<file path="config.mk">
export PLATFORM = ihp-sg13g2
export DESIGN_NAME = config_transmitter_flat
export DESIGN_NICKNAME = d
export VERILOG_FILES = /design/src/rtl/config_transmitter_if.sv /design/src/rtl/config_transmitter.sv /design/src/flat_wrapper.sv
export SDC_FILE = /design/constraint.sdc
export NUM_CORES = 1
export LEC_CHECK = 0
export BUFFER_PORTS_ARGS = -buffer_cell sg13g2_buf_2
export CORE_ASPECT_RATIO = 0.9
export CORE_MARGIN = 20
export CORE_UTILIZATION = 56
export DETAILED_ROUTE_END_ITERATION = 6
export GPL_TIMING_DRIVEN = 0
export PLACE_DENSITY = 0.81
export SETUP_SLACK_MARGIN = 0.5
export SLEW_MARGIN = 20
export SYNTH_ARGS = -nofsm -noshare
export SYNTH_HDL_FRONTEND = slang
export SYNTH_SLANG_ARGS = --single-unit
</file>
<file path="constraint.sdc">
create_clock -name clock -period 1.7 [get_ports clock]
set_clock_uncertainty 0.15 [all_clocks]
set_input_delay 0.085 -clock clock [delete_from_list [all_inputs] [get_ports clock]]
set_output_delay 0.085 -clock clock [all_outputs]
set_load 0.02 [all_outputs]
</file>
<file path="src/rtl/config_transmitter_if.sv">
// config_transmitter_if: frame bus between the config transmitter and the configuration unit
interface config_transmitter_if;
    logic       request;
    logic       confirm;
    logic [7:0] key;
    logic [7:0] outData;
    modport master (output request, confirm, key, outData);
    modport slave  (input  request, confirm, key, outData);
endinterface

</file>
<file path="src/rtl/config_transmitter.sv">
// config_transmitter: sends an XOR-encrypted P/Q threshold pair as two request/confirm frames.
// Optional range checking of the thresholds is compiled in with CFG_TX_RANGE_CHECK_EN.
module config_transmitter #(
    parameter int HOLD_CYCLES = 1,
    parameter int GAP_CYCLES  = 2
) (
    input  logic                        clock,
    input  logic                        resetN,
    input  logic                        start,
    input  logic [6:0]                  valueP,
    input  logic [6:0]                  valueQ,
    input  logic [7:0]                  keyIn,
    config_transmitter_if.master        cfg,
    output logic                        busy,
    output logic                        done,
    output logic                        error
);
    typedef enum logic [2:0] {IDLE, REQ_P, CONF_P, GAP, REQ_Q, CONF_Q, DONE} state_t;
    localparam logic [7:0] HOLD_LD = 8'(HOLD_CYCLES - 1);
    localparam logic [7:0] GAP_LD  = 8'(GAP_CYCLES > 0 ? GAP_CYCLES - 1 : 0);
    state_t     state, state_n;
    logic [7:0] cnt, cnt_n;
    logic [6:0] p_r, p_n, q_r, q_n;
    logic [7:0] k_r, k_n;
    logic       reject, err_n, p_frame, q_frame, req_n, conf_n, busy_n, done_n;
    logic [7:0] data_n, key_n;
`ifdef CFG_TX_RANGE_CHECK_EN
    assign reject = (valueP > 7'd100) || (valueQ > 7'd100) || (valueP > valueQ);
`else
    assign reject = 1'b0;
`endif
    // Next state, phase counter, latched operands, and the outputs that the next state will present
    always_comb begin
        state_n = state;
        cnt_n   = cnt;
        p_n     = p_r;
        q_n     = q_r;
        k_n     = k_r;
        err_n   = 1'b0;
        case (state)
            IDLE: if (start) begin
                if (reject) err_n = 1'b1;
                else begin
                    p_n     = valueP;
                    q_n     = valueQ;
                    k_n     = keyIn;
                    state_n = REQ_P;
                    cnt_n   = HOLD_LD;
                end
            end
            REQ_P: if (cnt == 8'd0) state_n = CONF_P; else cnt_n = cnt - 8'd1;
            CONF_P: if (GAP_CYCLES == 0) begin
                state_n = REQ_Q;
                cnt_n   = HOLD_LD;
            end else begin
                state_n = GAP;
                cnt_n   = GAP_LD;
            end
            GAP: if (cnt == 8'd0) begin
                state_n = REQ_Q;
                cnt_n   = HOLD_LD;
            end else cnt_n = cnt - 8'd1;
            REQ_Q: if (cnt == 8'd0) state_n = CONF_Q; else cnt_n = cnt - 8'd1;
            CONF_Q: state_n = DONE;
            DONE: state_n = IDLE;
            default: state_n = IDLE;
        endcase
        p_frame = (state_n == REQ_P) || (state_n == CONF_P);
        q_frame = (state_n == REQ_Q) || (state_n == CONF_Q);
        req_n   = p_frame || q_frame;
        conf_n  = (state_n == CONF_P) || (state_n == CONF_Q);
        busy_n  = req_n || (state_n == GAP);
        done_n  = state_n == DONE;
        data_n  = p_frame ? ({1'b0, p_n} ^ k_n) : q_frame ? ({1'b1, q_n} ^ k_n) : 8'd0;
        key_n   = busy_n ? k_n : 8'd0;
    end
    // State, counter, operand latches and registered outputs; reset clears everything at once
    always_ff @(posedge clock or negedge resetN) begin
        if (!resetN) begin
            state       <= IDLE;
            cnt         <= 8'd0;
            p_r         <= 7'd0;
            q_r         <= 7'd0;
            k_r         <= 8'd0;
            cfg.request <= 1'b0;
            cfg.confirm <= 1'b0;
            cfg.key     <= 8'd0;
            cfg.outData <= 8'd0;
            busy        <= 1'b0;
            done        <= 1'b0;
            error       <= 1'b0;
        end else begin
            state       <= state_n;
            cnt         <= cnt_n;
            p_r         <= p_n;
            q_r         <= q_n;
            k_r         <= k_n;
            cfg.request <= req_n;
            cfg.confirm <= conf_n;
            cfg.key     <= key_n;
            cfg.outData <= data_n;
            busy        <= busy_n;
            done        <= done_n;
            error       <= err_n;
        end
    end
endmodule

</file>
<file path="src/flat_wrapper.sv">
// flat-port wrapper written by rule: the top's interface ports become plain ports
module config_transmitter_flat 
#(
    parameter int HOLD_CYCLES = 1,
    parameter int GAP_CYCLES  = 2
)
  (clock, resetN, start, valueP, valueQ, keyIn, busy, done, error, cfg_request, cfg_confirm, cfg_key, cfg_outData);
  config_transmitter_if cfg_i ();
  input  logic clock;
  input  logic resetN;
  input  logic start;
  input  logic [6:0] valueP;
  input  logic [6:0] valueQ;
  input  logic [7:0] keyIn;
  output logic busy;
  output logic done;
  output logic error;
  output wire logic [$bits(cfg_i.request)-1:0] cfg_request;
  output wire logic [$bits(cfg_i.confirm)-1:0] cfg_confirm;
  output wire logic [$bits(cfg_i.key)-1:0] cfg_key;
  output wire logic [$bits(cfg_i.outData)-1:0] cfg_outData;
  assign cfg_request = cfg_i.request;
  assign cfg_confirm = cfg_i.confirm;
  assign cfg_key = cfg_i.key;
  assign cfg_outData = cfg_i.outData;
  config_transmitter #(.HOLD_CYCLES(HOLD_CYCLES), .GAP_CYCLES(GAP_CYCLES)) u_core (.clock(clock), .resetN(resetN), .start(start), .valueP(valueP), .valueQ(valueQ), .keyIn(keyIn), .cfg(cfg_i), .busy(busy), .done(done), .error(error));
endmodule
</file>
# Yosys cells after proc, flatten, opt, wreduce, memory -nomap -nowiden
# Index checks and enable logic that the tools add are counted.
# W data, S select, Z words.
word_totals:
  reg_bits: 53
  wordCells: 55
  input_bits: 25
  output_inout_bits: 21
classes:
  eq_ne: 13
  reduce_logical: 10
  n_mux: 18
  bitwise: 2
  add_sub_neg: 1
ops:
  columns: ["cell", "count"]
  rows:
  - ["$mux W8", 8]
  - ["$pmux W8 S4", 1]
  - ["$mux W7", 4]
  - ["$pmux W3 S6", 1]
  - ["$eq A3 B3 Y1 const B", 5]
  - ["$eq A3 B2 Y1 const B", 4]
  - ["$mux W3", 4]
  - ["$logic_not A8 Y1", 1]
  - ["$sub A8 B1 Y8 const B", 1]
  - ["$xor A7 B8 Y8", 1]
  - ["$xor A8 B8 Y8", 1]
  - ["$eq A3 B1 Y1 const B", 2]
  - ["$logic_or A1 B1 Y1", 5]
  - ["$ne A2 B2 Y1 const B", 2]
  - ["$reduce_bool A4 Y1", 1]
  - ["$logic_not A3 Y1", 1]
  - ["$reduce_and A3 Y1", 1]
  - ["$reduce_or A2 Y1", 1]

# Longest topological paths before layout
# Gate-level depths: netlist of the first run.
depth:
  ltp_word: 8
  depth_mapped: 7
  depth_no_buf: 5

# Worst setup path after synthesis of the first run
# No wires, ideal clock.
synth_path:
  path_kind: "register -> register"
  startpoint: "reg u_core.cnt[0]"
  endpoint: "reg u_core.cfg.outData[0] (netlist name)"
  setup_time_ns: 0.127
  arrival_time_ns: 0.909
  path_slack_ns: 0.514
  n_path_buf: 2
  period_less_slack_ns: 1.186
  t_required_ns: 1.423
  stages_incl_launch_ff: 7
  path_cell_list: "dfrbpq_1 > or3_1 > buf_4 > or4_1 > and2_1 > buf_4 > o21ai_1"
synth_via:
  elab_chain_len: 7
  word_cells_on_any_way: 13
  cone_classes: "eq/ne (4); mux (6); reduce/logical (3)"
synth_lines:
  columns: ["item", "line", "rtl"]
  rows:
  - ["from (decl)", "config_transmitter.sv:22", "logic [7:0] cnt, cnt_n;"]
  - ["from (signal assigned)", "config_transmitter.sv:94", "cnt <= cnt_n;"]
  - ["$logic_not A8 Y1 *", "config_transmitter.sv:51, config_transmitter.sv:59, config_transmitter.sv:63", null]
  - ["$mux W3, on equally long branches", "config_transmitter.sv:63, config_transmitter.sv:51, config_transmitter.sv:59", null]
  - ["$pmux W3 S6 *", "config_transmitter.sv:40", "case (state)"]
  - ["$eq A3 B3 Y1", "config_transmitter.sv:69", "q_frame = (state_n == REQ_Q) || (state_n == CONF_Q);"]
  - ["$logic_or A1 B1 Y1", "config_transmitter.sv:69", null]
  - ["$mux W8", "config_transmitter.sv:74", "data_n = p_frame ? ({1'b0, p_n} ^ k_n) : q_frame ? ({1'b1, q_n} ^ k_n) : 8'd0;"]
  - ["$mux W8 *", "config_transmitter.sv:74", null]
  - ["net u_core.data_n[0]", "config_transmitter.sv:26", "logic [7:0] data_n, key_n;"]
# The timed path passes the listed nets; every way through them passes the cells marked *.
# A chain may end at the register's enable or synchronous reset.

# Final worst setup path of the first run
layout_path:
  startpoint: "reg u_core.state[0]"
  endpoint: "reg u_core.state[0]"
layout_via:
  elab_chain_len: 2
  word_cells_on_any_way: 11
  cone_classes: "eq/ne (5); mux (5); reduce/logical (1)"
layout_lines:
  columns: ["item", "line", "rtl"]
  rows:
  - ["from (decl)", "config_transmitter.sv:21", "state_t state, state_n;"]
  - ["from (signal assigned)", "config_transmitter.sv:93", "state <= state_n;"]
  - ["$eq A3 B3 Y1, or another cell as far along", "config_transmitter.sv:40", null]
  - ["$pmux W3 S6 *", "config_transmitter.sv:40", null]
  - ["net u_core.state_n[0]", "config_transmitter.sv:21", null]
# Marks and branches as above.

==> results of run 1 <==
-- cell type report --
cell class / instances / area, sq um / area share
inverter: 4 / 23.6 / 0.00346
clock inverter: 3 / 16.3 / 0.00240
sequential: 53 / 2600 / 0.382
buffer: 15 / 270 / 0.0397
clock buffer: 9 / 131 / 0.0192
multi-input combinational: 173 / 2140 / 0.315
timing repair buffer: 132 / 1620 / 0.237
tie: 1 / 7.26 / 0.00107
-- cells by family (layout without fill, tap and decap cells) --
logic type / after synthesis / after routing / synth area share
AO/OA/AOI/OAI: 47 / 47 / 0.101
multiplexers: 29 / 29 / 0.108
AND/OR/NAND/NOR: 69 / 69 / 0.137
XOR/XNOR: 28 / 28 / 0.0835
buffers and inverters: 19 / 163 / 0.0350
other: 1 / 1 / 0.00149
flip-flops: 53 / 53 / 0.533
-- metrics by stage --
stage                     total power [mW]   util  hold WS, ns  instance area [sq um]  worst slack, ns
after global placement                4.27  0.647        0.104                   5270            0.402
after global routing                  5.78  0.836       0.0505                   6810            0.237
after floorplan                       3.87      -       0.0320                   4870            0.514
after CTS                             5.14  0.786       0.0455                   6400            0.366
final                                 5.56  0.836       0.0438                   6810            0.285
after detailed placement              4.39  0.667        0.108                   5430          -0.0458
-- worst max-delay path, delay by kind of cell, from the launching register on --
kind,cells,cell delay (ns)
and+or+nand+nor,1,0.16
buffers and inverters,9,0.73
DFF,1,0.21
AOI/OAI and AO/OA,1,0.03
-- routing by layer --
metal / part of all wire / vias up / track usage
Metal5: 0 / - / 0
Metal3: 0.40 / 161 / 0.120
Metal4: 0.095 / 0 / 0.00409
Metal2: 0.51 / 1201 / 0.219
Metal1: - / 1195 / -
-- placed cells by master, fill, tap and decap left out, types with 8 or more instances in the layout --
cell,instances
sg13g2_and2_1,8
sg13g2_buf_2,52
sg13g2_buf_1,49
sg13g2_xnor2_1,28
sg13g2_or3_1,8
sg13g2_dlygate4sd3_1,22
sg13g2_mux2_1,29
sg13g2_buf_4,11
sg13g2_nand2_1,9
sg13g2_buf_8,15
sg13g2_o21ai_1,24
sg13g2_nand3_1,15
sg13g2_dfrbpq_1,50
-- synthesized netlist by cell type, drive strengths merged --
master | n | area, sq um
a21o | 7 | 88.9
a21oi | 7 | 63.5
a221oi | 7 | 102
a22oi | 2 | 21.7
and2 | 8 | 72.6
and3 | 1 | 12.7
buf | 15 | 149
dfrbpq | 53 | 2600
inv | 4 | 21.8
mux2 | 29 | 526
nand2 | 12 | 87.1
nand2b | 6 | 59.9
nand3 | 15 | 136
nand3b | 1 | 12.7
nor2 | 5 | 36.3
nor2b | 1 | 9.07
nor3 | 5 | 52.6
nor4 | 2 | 32.7
o21ai | 24 | 218
or2 | 3 | 27.2
or3 | 8 | 102
or4 | 2 | 29.0
tielo | 1 | 7.26
xnor2 | 28 | 406
-- flip-flops by register name, indices dropped and copies added (netlist names) --
register,count
u_core.cfg.request,1
u_core.busy,1
u_core.cfg.outData,8
u_core.state,3
u_core.done,1
u_core.p_r,7
u_core.k_r,8
u_core.q_r,7
u_core.cfg.key,8
u_core.cnt,8
u_core.cfg.confirm,1
-- worst paths after layout --
kind	startpoint	endpoint	slack, ns	cells past startpoint
worst max-delay path	u_core.state[0]	u_core.state[0]	0.29	11
worst min-delay path	resetN	u_core.p_r[5]	0.04	2
worst max register to register	u_core.state[0]	u_core.state[0]	0.29	11
min in group clock	start	u_core.cfg.request	0.09	5
worst min register to register	u_core.cnt[7]	u_core.cnt[7]	0.14	2
max in group asynchronous	resetN	u_core.cfg.outData[6]	0.76	4
-- timing repair --
item,CTS,global route
hold buffers,22,0
pin swaps,20,8
setup buffers,22,22
setup endpoints to repair,49,41
gates resized for setup,46,25
endpoints found under the hold margin,27,0
-- report_power, final --
group | internal (mW) | total [mW] | switching (mW)
registers | 2.48 | 2.71 | 0.238
clock network | 0.201 | 0.468 | 0.267
logic | 1.27 | 2.38 | 1.11
==> results.md, run 1 <==
- The cell count after placement is 312.
- Setup repair after global routing could not meet its margin everywhere.
- The data arrival time of the worst path is between 1 and 1.5 ns.
- For the worst setup path, the data required time is approximately 1.7 ns.
- Power spread over the standard cell area amounts to 817 nW/um^2.
- For this run, the number of Yosys warnings is 1.
- The number of max-fanout violations in the final report came to 0.
- The flow ran to the end, and the final reports show no timing, DRC or antenna violations.
- Max-cap violations in this run came to 0.
- The number of nets in the synthesized netlist is 271.
- Wires add up to 12.4 mm.
- The number of nets with antenna violations after routing is 0.
- Static timing analysis puts the maximum clock frequency at between 700 and 800 MHz.
- The core outline area is just over 8000 sq um.
- For the final routed database, the setup TNS stands at 0 ns.
- The height of the die is about 130 um.
- The number of detailed-route iterations in the first pass is 4.
- After detailed routing, the number of remaining DRC violations is 0.
- The total count of max-transition violations in the final report is 0.
- Traced cell by cell, the critical path runs through buf_8 -> buf_8 -> nor4_2 -> buf_1 -> buf_1 -> buf_1 -> buf_1 -> buf_1 -> buf_1 -> buf_1 -> a221oi_1.
- The cell row count is 22.
- The number of buffers inserted by port buffering is 44.
- The average detailed-routed wire length per instance is around 32 um.
- Of the available clock period, the critical path in the final layout requires 0.832.
- The number of top-level pins is between 40 and 50.
- The final period demand of the worst path is about 1.4 ns.
- By startpoint and endpoint, the worst setup path is classified as flip-flop to flip-flop.
- The die covers between 15,000 and 20,000 sq um.
- In this run the clock root is driven by a sg13g2_buf_4.
- The worst hold path belongs to the class primary input to async pin.
- On the critical path, the stage with the largest delay is an instance of sg13g2_dfrbpq_2.
- The most common cell type on the critical path is sg13g2_buf_1.
- Routability-driven placement finished with a final weighted congestion of just over 0.5.
- The initial utilization of the core area, before any placement, comes to 0.598.
- The final setup violation count is 0.
- The Metal2 wire length is between 6 and 7 mm.
- The layout-stage area growth over the synthesis result is 39.9%.
- The number of design-rule violations left by the first detailed-router iteration is approximately 160.
- The post-layout net count is ~410.
- The post-synthesis sequential element count is 53.
- The final cell count without fillers is between 300 and 400.
- The number of antenna violations at the first check in global routing is 0.
- IR analysis of the VDD net gives a maximum drop of between 7 and 8 mV.
- The post-synthesis average cell area is just under 20 sq um.
- The total congestion overflow is 0.
- TritonCTS built the clock tree.
- Wire segments on Metal4 add up to around 1.2 mm in the final route.
- The flow inserted 0 tap cells.
- The tree built by TritonCTS fans out to 53 sinks.
- The vias after detailed routing is approximately 2,600.
- The worst stage delay on the critical path is roughly 0.21 ns.
- The global-route wire length before repair is ~16 mm.
- In this run the cell area of the synthesized design comes to between 4000 and 5000 sq um.
- The antenna diode count is 0.
- At the pin with the least slew margin, the transition time is ~0.29 ns.
- The leakage power total is approximately 150 nW.
- Of the cells placed in the final design, the portion with a size suffix greater than 1 is 0.259.
- Summed over all nets, the half-perimeter wirelength after detailed placement is 6.78 mm.
- The portion of the post-synthesis area used by sequential elements is 0.533.
- The launching element type of the critical path is a flip-flop.
- The final-layout fill cell count is 246.
- The number of vias per cell is about 6.6.
- In this run the number of H-tree levels came out at 3.
- The count of endpoints failing hold in the final timing report is 0.
- The x dimension of the die is roughly 140 um.
- In the global route stage, overall resource usage came out at 0.0819.
- Wire segments on Metal3 add up to 4.92 mm in the final route.
- The element type at the critical path end is a flip-flop.
- The largest net degree at the start of global routing is 9.
- The clock slew seen by the registers of the worst setup and hold paths is ~0.060 ns.
- The clock passes through at most 2 buffers.
- After synthesis, the netlist uses 29 different library cells.
- The max-slew headroom at the worst pin is 0.884.
- The number of global-route vias before repair came to 2,366.
- In the synthesized netlist, the number of instances is ~250.
- The clock latency on the worst-skew pair is 0.24 ns.
- In this run the worst path has a maximum fanout of 8.
- In this run, CTS created clock tree buffers numbering 9.
Note: power is estimated with default switching activity, not from simulation.
==> run 2: changes to the inputs <==
- ABC_AREA: not set -> 1
- CORE_UTILIZATION: 56 -> 49
- PLACE_DENSITY: 0.81 -> 0.77
- clock period: 1.7 -> 1.3 ns (I/O delays scaled with it)
==> run 2 against run 1 <==
  * The run now ends with negative hold slack, negative setup slack unresolved
  * Area after synthesis decreased by 13%
  * Final area decreased by 13%
  * Count of clock-buffer cells in the layout increased by 4
  * Worst setup slack got worse by 0.46 ns
  * Synthesized cell count decreased by 5.3%
  * Sequential power increased by 25%
==> results.md, run 2 <==
- The flow ran to the end, but the final reports show violations.
- The final reports fail on negative hold slack, negative setup slack.
- The number of vias per cell is 5.50 (-16%).
- The effective utilization at floorplan is 0.520 (-0.0779).
- The number of nets in the synthesized netlist came to 258 (-4.8%).
- The cell with the biggest individual delay on the critical path is sg13g2_dfrbpq_2.
- The height of the die is 128 um (-0.37%).
- The data arrival time of the worst path is 1.44 ns (+0.06 ns).
- The number of detailed-route iterations in the first pass is 4 (unchanged).
- The worst hold-check path type is primary input to flip-flop.
- The placer congestion estimate came to 0.533 (+4.8%).
- The number of global-route vias before repair came to 1,949 (-18%).
- The fraction of the cycle the final worst path needs is 1.13 (+0.299).
- In this design, the largest share of critical-path delay is due to simple AND/OR/NAND/NOR gates.
- The capturing point of the worst reg2reg path is u_core.cnt[7].
- Ranked by instance count, the synthesized netlist is headed by sg13g2_dfrbpq_1, sg13g2_nand2_1, sg13g2_inv_1.
- The number of top-level pins is 46 (unchanged).
- The tightest hold margin is -0.103 ns (-0.147 ns).
- The global-route wire length before repair is 13.0 mm (-19%).
- The layout-stage area growth over the synthesis result is 40.0%.
- Setup repair after global routing could not meet its margin everywhere.
- The share of cells above drive strength 1 is 0.340 (+0.0815).
- The termination of the worst setup path is u_core.cnt[7].
- The detailed-placement wirelength estimate came to 5.65 mm (-17%).
- The final setup violation count is 24 (+24).
- The cell row count was 22 (unchanged).
- The count of endpoints failing hold in the final timing report is 18 (+18).
- In the synthesized netlist the dominant register cell turns out to be sg13g2_dfrbpq_1.
- The post-synthesis sequential element count is 53 (unchanged).
- Clock tree synthesis selected as its root buffer the cell sg13g2_buf_4.
- The library cells used most frequently in the layout, excluding fill and tap cells, are sg13g2_buf_2, sg13g2_buf_1, sg13g2_dfrbpq_1, sg13g2_nand2_1, sg13g2_inv_1.
- TritonCTS built the clock tree.
- The largest net degree at the start of global routing came to 9 (unchanged).
- The max-slew headroom at the worst pin is 0.899 (+0.0147).
- The number of buffers inserted by port buffering is 44 (unchanged).
- The number of max-fanout violations in the final report was 0 (unchanged).
- The worst IR drop on VDD is 18.7 mV (+150%).
- The logic depth of the worst path, buffers included is 11 (unchanged).
- The maximum clock rate is 680 MHz (-3.8%).
- The total of warnings raised by yosys is 1 (unchanged).
- The Metal2 wire length is 5.00 mm (-21%).
- The library cell used most frequently in the layout, excluding fill and tap cells, is sg13g2_buf_2.
- The required arrival time at the worst endpoint is 1.27 ns (-0.40 ns).
- The DRC violation count after routing is 0 (unchanged).
- The sum of buffers and inverters on the critical path is 3 (-6).
- The startpoint of the most critical setup path is u_core.cnt[0].
- The signal on the critical path passes through nor2_2 -> nand3_1 -> nor3_2 -> nand3_1 -> buf_4 -> buf_1 -> buf_1 -> a21oi_2 -> nor2_2 -> o21ai_1 -> nand2_1.
- The cell taking the most area after synthesis is sg13g2_dfrbpq_1.
- The portion of the post-synthesis area used by sequential elements was 0.616 (+0.0828).
- The number of maximum-capacitance violations is 0 (unchanged).
- The Metal3 routed wirelength is 3.81 mm (-23%).
- The number of nets with antenna violations after routing is 0 (unchanged).
- The die outline area is 17,600 sq um (-0.76%).
- The most common cell in the netlist is sg13g2_dfrbpq_1.
- The leakage power total is 189 nW (+22%).
- The total routed wirelength is 9.26 mm (-25%).
- The x dimension of the die is 138 um (-0.39%).
- The hold buffer count at CTS is 2 (-91%).
- The routed length on Metal4 came to 457 um (-61%).
- The total count of max-transition violations in the final report is 0 (unchanged).
- The transition time at the pin with the least slew margin is 0.253 ns (-0.0369 ns).
- STA classifies the critical path startpoint as a flip-flop.
- The antenna diode count was 0 (unchanged).
- The post-layout net count is 396 (-4.3%).
- The core outline area is 8100 sq um (-0.49%).
- The number of sinks driven by the clock tree is 53 (unchanged).
- The number of buffers inserted during clock tree synthesis is 9 (unchanged).
- The maximum level of the CTS H-tree is 3 (unchanged).
- After synthesis, the cell types taking the most area are sg13g2_dfrbpq_1, sg13g2_nand2_1, sg13g2_mux2_1.
- The clock latency on the worst-skew pair is 0.24 ns (about the same).
- The total power draw is 7.45 mW (+34%).
- The tap cell count is 0 (unchanged).
- The power per unit of standard cell area was 1260 nW/um^2 (+54%).
- The gate count of the mapped netlist is 233 (-5.3%).
- The final period demand of the worst path is 1.47 ns (+0.0555 ns).
- The average detailed-routed wire length per instance was 24.6 um (-23%).
- The vias after detailed routing is 2,067 (-19%).
- The top-area cell type share of the netlist area came to 0.616 (+0.0828).
- The clock slew seen by the registers of the worst setup and hold paths is 0.05 ns (about the same).
- The element type at the critical path end is a flip-flop.
- The number of antenna violations at the first check in global routing is 0 (unchanged).
- The setup slack of the most critical reg-to-reg path is -0.17 ns (-0.46 ns).
- The global router's overall resource usage is 0.0680 (-0.0139).
- The unique cell type count in the Yosys netlist came to 19 (-34%).
- The worst reg2reg path startpoint is u_core.cnt[0].
- The largest fanout on the critical path is 8 (unchanged).
- The number of design-rule violations left by the first detailed-router iteration was 88 (-44%).
- The smallest setup slack after layout was -0.170 ns (-0.455 ns).
- The post-synthesis average cell area came to 18.1 sq um (-8.6%).
- The length in cells of the worst reg-to-reg path is 11 (unchanged).
- The total congestion overflow is 0 (unchanged).
- The final-layout fill cell count is 342 (+39%).
- The worst stage delay on the critical path is 0.20 ns (about the same).
- The type of the worst setup path is flip-flop to flip-flop.
- The cell area after synthesis was 4210 sq um (-13%).
- The maximum buffer depth of the clock tree is 2 (unchanged).
[run 2: changes by cell type in the layout (fill, tap and decap cells not counted), sizes merged, moves of 5 or more]
cell	previous run	this run
nand2	12	44
and2	8	0
mux2	29	12
dlygate4sd3	22	2
xnor2	28	13
a21o	7	0
a221oi	7	0
or3	8	0
nand2b	6	11
buf	134	143
inv	7	32
o21ai	24	19
nor2	5	21
[run 2: worst reg2reg max path, delay by kind of cell (launching register included)]
kind,cells,stage delay (ns)
DFF,1,0.20
buffers and inverters,3,0.28
AOI/OAI and AO/OA,2,0.13
and+or+nand+nor,6,0.59
[run 2: worst min path at each step]
stage	start	end	slack (ns)	cells after the start
finish	valueP[0]	u_core.p_r[0]	-0.10	2
detailed placement	valueQ[4]	u_core.q_r[4]	0.13	2
floorplan	resetN	u_core.busy	0.01	0
CTS	valueQ[4]	u_core.q_r[4]	-0.11	2
global route	valueP[3]	u_core.p_r[3]	-0.13	2
global placement	u_core.cnt[2]	u_core.cnt[2]	0.13	2
[run 2: cell type report]
class | count | area, sq um | area share
Clock buffer | 13 | 160 | 0.0271
Multi-Input combinational cell | 145 | 1490 | 0.253
Clock inverter | 3 | 16.3 | 0.00277
Timing Repair Buffer | 127 | 1350 | 0.228
Sequential cell | 53 | 2610 | 0.441
Inverter | 29 | 185 | 0.0314
Buffer | 5 | 87.1 | 0.0148
Tie cell | 1 | 7.26 | 0.00123
[run 2: kinds of logic after synthesis]
logic type,after synthesis,share of synthesized area
muxes,12,0.0517
xor gates and xnor gates,13,0.0448
DFF,53,0.616
and+or+nand+nor,92,0.178
AOI/OAI and AO/OA,28,0.0603
other,1,0.00172
buffers and inverters,34,0.0474
[run 2: where the power goes]
group | internal (mW) | switching (mW) | total, mW
logic | 1.70 | 1.70 | 3.40
clock network | 0.297 | 0.353 | 0.650
registers | 3.25 | 0.151 | 3.40
[run 2: per-layer routing]
metal / track usage / up-vias / part of all wire
Metal2: 0.180 / 943 / 0.54
Metal1: - / 1058 / -
Metal5: 0 / - / 0
Metal4: 0.000552 / 0 / 0.049
Metal3: 0.103 / 66 / 0.41
[run 2: metrics by stage]
| step | instances | utilization | TNS, ns | instance area, sq um | worst slack [ns] |
|---|---|---|---|---|---|
| floorplan | 233 | - | -0.461 | 4270 | -0.0536 |
| global placement | 277 | 0.576 | -4.22 | 4670 | -0.285 |
| detailed placement | 292 | 0.590 | -6.99 | 4780 | -0.416 |
| CTS | 360 | 0.693 | -1.63 | 5620 | -0.125 |
| global route | 376 | 0.728 | -5.92 | 5900 | -0.298 |
| finish | 376 | 0.728 | -2.69 | 5900 | -0.170 |
[run 2: timing repair]
action,4_1_cts,5_1_grt
resized for setup,46,29
setup endpoints to repair,60,53
setup buffers,50,16
hold endpoints to repair,27,21
cloned,0,0
pin swaps,18,16
==> run 3: changes to the inputs <==
- ABC_AREA: 1 -> not set
- CORE_UTILIZATION: 49 -> 51
- PLACE_DENSITY: 0.77 -> 0.78
==> run 3 against run 2 <==
  * Power grew 4.2%
  * Non-clock buffer count grew 25
  * Count of clock-buffer cells in the layout is the same
  * Critical path type unchanged
  * Combinational power grew 4%
  * Largest cell class unchanged
  * The flow still finishes with violations (negative hold slack, negative setup slack)
  * Via count grew 33%
  * Flip-flop and latch count is the same
  * Global-route usage grew 2.2 points
  * Utilization grew 8.6 points
==> results.md, run 3 (synthesized netlist as in run 1, its figures left out) <==
- The run finished, with violations left.
- The final reports fail on negative hold slack, negative setup slack.
- The number of design-rule violations left by the first detailed-router iteration is 256 (+190%).
- The required arrival time at the worst endpoint came to 1.24 ns (-0.03 ns).
- The post-layout net count is 424 (+7.1%).
- The library cell used most frequently in the layout, excluding fill and tap cells, is sg13g2_buf_2.
- The effective utilization at floorplan came to 0.545 (+0.0252).
- The clock tree from TritonCTS is built.
- The core outline area is 8930 sq um (+10%).
- The clock slew seen by the registers of the worst setup and hold paths came to 0.06 ns (about the same).
- The area taken by flip-flops and latches came to 2610 sq um (+0.35%).
- The hold buffer count at CTS was 22 (+20).
- The number of cells on the worst hold path is 4 (+2).
- The die outline area is 19,000 sq um (+7.6%).
- The routed length on Metal4 is 1.75 mm (+280%).
- The smallest setup slack after layout was -0.211 ns (-0.0409 ns).
- The power per unit of standard cell area was 1070 nW/um^2 (-15%).
- The Metal3 routed wirelength is 5.64 mm (+48%).
- The number of global-route vias before repair is 2,528 (+30%).
- The maximum level of the CTS H-tree came to 3 (unchanged).
- The worst hold path terminates at u_core.k_r[7].
- The largest net degree at the start of global routing is 9 (unchanged).
- In the layout the commonest cells are sg13g2_buf_2, sg13g2_buf_1, sg13g2_dfrbpq_1, sg13g2_mux2_1, sg13g2_xnor2_1.
- The share of cells above drive strength 1 is 0.339 (-0.00132).
- The final setup violation count was 30 (+25%).
- The number of antenna violations at the first check in global routing is 0 (unchanged).
- The final period demand of the worst path is 1.51 ns (+0.0409 ns).
- The number of nets with antenna violations after routing is 0 (unchanged).
- The setup slack of the most critical reg-to-reg path is -0.21 ns (-0.04 ns).
- The total routed wirelength is 13.9 mm (+50%).
- The maximum clock rate is 662 MHz (-2.7%).
- The number of buffers inserted during clock tree synthesis is 9 (unchanged).
- The most common cell type on the critical path is sg13g2_buf_8.
- The layout-stage area growth over the synthesis result is 49.3%.
- The average detailed-routed wire length per instance is 34.4 um (+40%).
- The maximum buffer depth of the clock tree is 2 (unchanged).
- The number of sinks driven by the clock tree was 53 (unchanged).
- The data arrival time of the worst path is 1.45 ns (about the same).
- The fraction of the cycle the final worst path needs is 1.16 (+0.0314).
- In this run the most critical hold path is launched from keyIn[7].
- Setup repair after global routing could not meet its margin everywhere.
- The DRC violation count after routing came to 0 (unchanged).
- The Metal2 wire length is 6.37 mm (+28%).
- The largest fanout on the critical path is 2 (-6).
- The count of endpoints failing hold in the final timing report is 2 (-16).
- The worst stage delay on the critical path is 0.20 ns (about the same).
- The clock latency on the worst-skew pair came to 0.24 ns (about the same).
- The cell row count is 23 (+4.5%).
- The transition time at the pin with the least slew margin came to 0.335 ns (+0.0815 ns).
- The final-layout fill cell count is 275 (-20%).
- The total count of max-transition violations in the final report is 0 (unchanged).
- The total congestion overflow was 0 (unchanged).
- The length in cells of the worst reg-to-reg path was 9 (-2).
- Among cell families on the critical path, the largest total delay comes from buffers and inverters.
- The vias after detailed routing is 2,750 (+33%).
- The antenna diode count was 0 (unchanged).
- The number of maximum-capacitance violations is 0 (unchanged).
- The detailed-placement wirelength estimate is 6.98 mm (+24%).
- The global router's overall resource usage is 0.0897 (+0.0217).
- The worst IR drop on VDD is 11.8 mV (-37%).
- The sum of buffers and inverters on the critical path is 5 (+2).
- The number of vias per cell is 6.81 (+24%).
- The worst hold-check path type is primary input to flip-flop.
- The max-slew headroom at the worst pin is 0.866 (-0.0325).
- The utilization of the core after routing is 0.814 (+0.0859).
- The multi-input gate area in the final layout was 2190 sq um (+46%).
- The signal on the critical path passes through buf_8 -> or3_1 -> buf_8 -> buf_2 -> nor3_2 -> buf_2 -> buf_8 -> nand2_2 -> a221oi_1.
- STA classifies the critical path startpoint as a flip-flop.
- The global-route wire length before repair is 18.6 mm (+43%).
- The worst register-to-register path begins at u_core.cnt[0].
- The tap cell count came to 0 (unchanged).
- The tightest hold margin is -0.0203 ns (+0.0828 ns).
- The number of top-level pins was 46 (unchanged).
- The total power draw is 7.76 mW (+4.2%).
- The number of detailed-route iterations in the first pass is 4 (unchanged).
- The number of buffers inserted by port buffering was 44 (unchanged).
- The capturing point of the worst reg2reg path is u_core.state[0].
- The cell with the biggest individual delay on the critical path is sg13g2_dfrbpq_2.
- In this run the clock root is driven by a sg13g2_buf_4.
- The number of max-fanout violations in the final report is 0 (unchanged).
- STA classifies the critical path endpoint as a flip-flop.
- The leakage power total is 190 nW (+0.46%).
- The x dimension of the die is 143 um (+3.8%).
- The critical path is of the flip-flop to flip-flop type.
- The height of the die is 133 um (+3.7%).
- The placer congestion estimate is 0.509 (-4.4%).
## run 3: worst min-delay path, stage by stage
cell and delay, ns:
sg13g2_buf_2 0.07, sg13g2_nand3_1 0.06, sg13g2_buf_2 0.10, sg13g2_nand2_2 0.05
## run 3: area by class of cell
cell class / instances / area share
sequential: 53 / 0.360
multi-input combinational: 173 / 0.301
timing repair buffer: 142 / 0.264
buffer: 15 / 0.0464
clock buffer: 13 / 0.0220
inverter: 4 / 0.00399
clock inverter: 3 / 0.00225
tie: 1 / 0.000998
## run 3: report_power, final
group | switching [mW] | internal, mW
combinational | 1.61 | 1.93
sequential | 0.317 | 3.25
clock | 0.361 | 0.297
## run 3: stage by stage
stage                     instance area, sq um  TNS, ns  worst slack [ns]  cells  hold slack [ns]
after floorplan                           5040        0             0.160    246           0.0120
after global placement                    5440        0           0.00710    290            0.111
after detailed placement                  5610    -7.98            -0.470    313            0.121
after CTS                                 7010   -0.550           -0.0647    386          -0.0663
after global routing                      7270    -3.81            -0.226    404          -0.0245
final                                     7270    -2.51            -0.211    404          -0.0203
## run 3: worst max-delay path by stage
stage | cells past startpoint | start | end | slack, ns
2_1_floorplan | 5 | u_core.cnt[4] | u_core.cfg.outData[0] | 0.16
3_3_place_gp | 6 | u_core.state[0] | u_core.cfg.outData[3] | 0.007
3_5_place_dp | 9 | u_core.state[2] | u_core.p_r[6] | -0.47
4_1_cts | 8 | u_core.cnt[0] | u_core.cfg.outData[3] | -0.06
5_1_grt | 9 | u_core.cnt[0] | u_core.state[0] | -0.23
6_report | 9 | u_core.cnt[0] | u_core.state[0] | -0.21
## run 3: timing repair
action                                 4_1_cts  5_1_grt
gates resized for setup                     76       21
setup buffers                               35       18
pin swaps                                   27       12
endpoints found under the hold margin       37        3
setup endpoints to repair                   61       63
## run 3: routing by layer
metal	share of wire	up-vias	track usage
Metal5	0.0086	-	0
Metal1	-	1221	-
Metal2	0.46	1304	0.232
Metal3	0.41	216	0.134
Metal4	0.13	9	0.00364
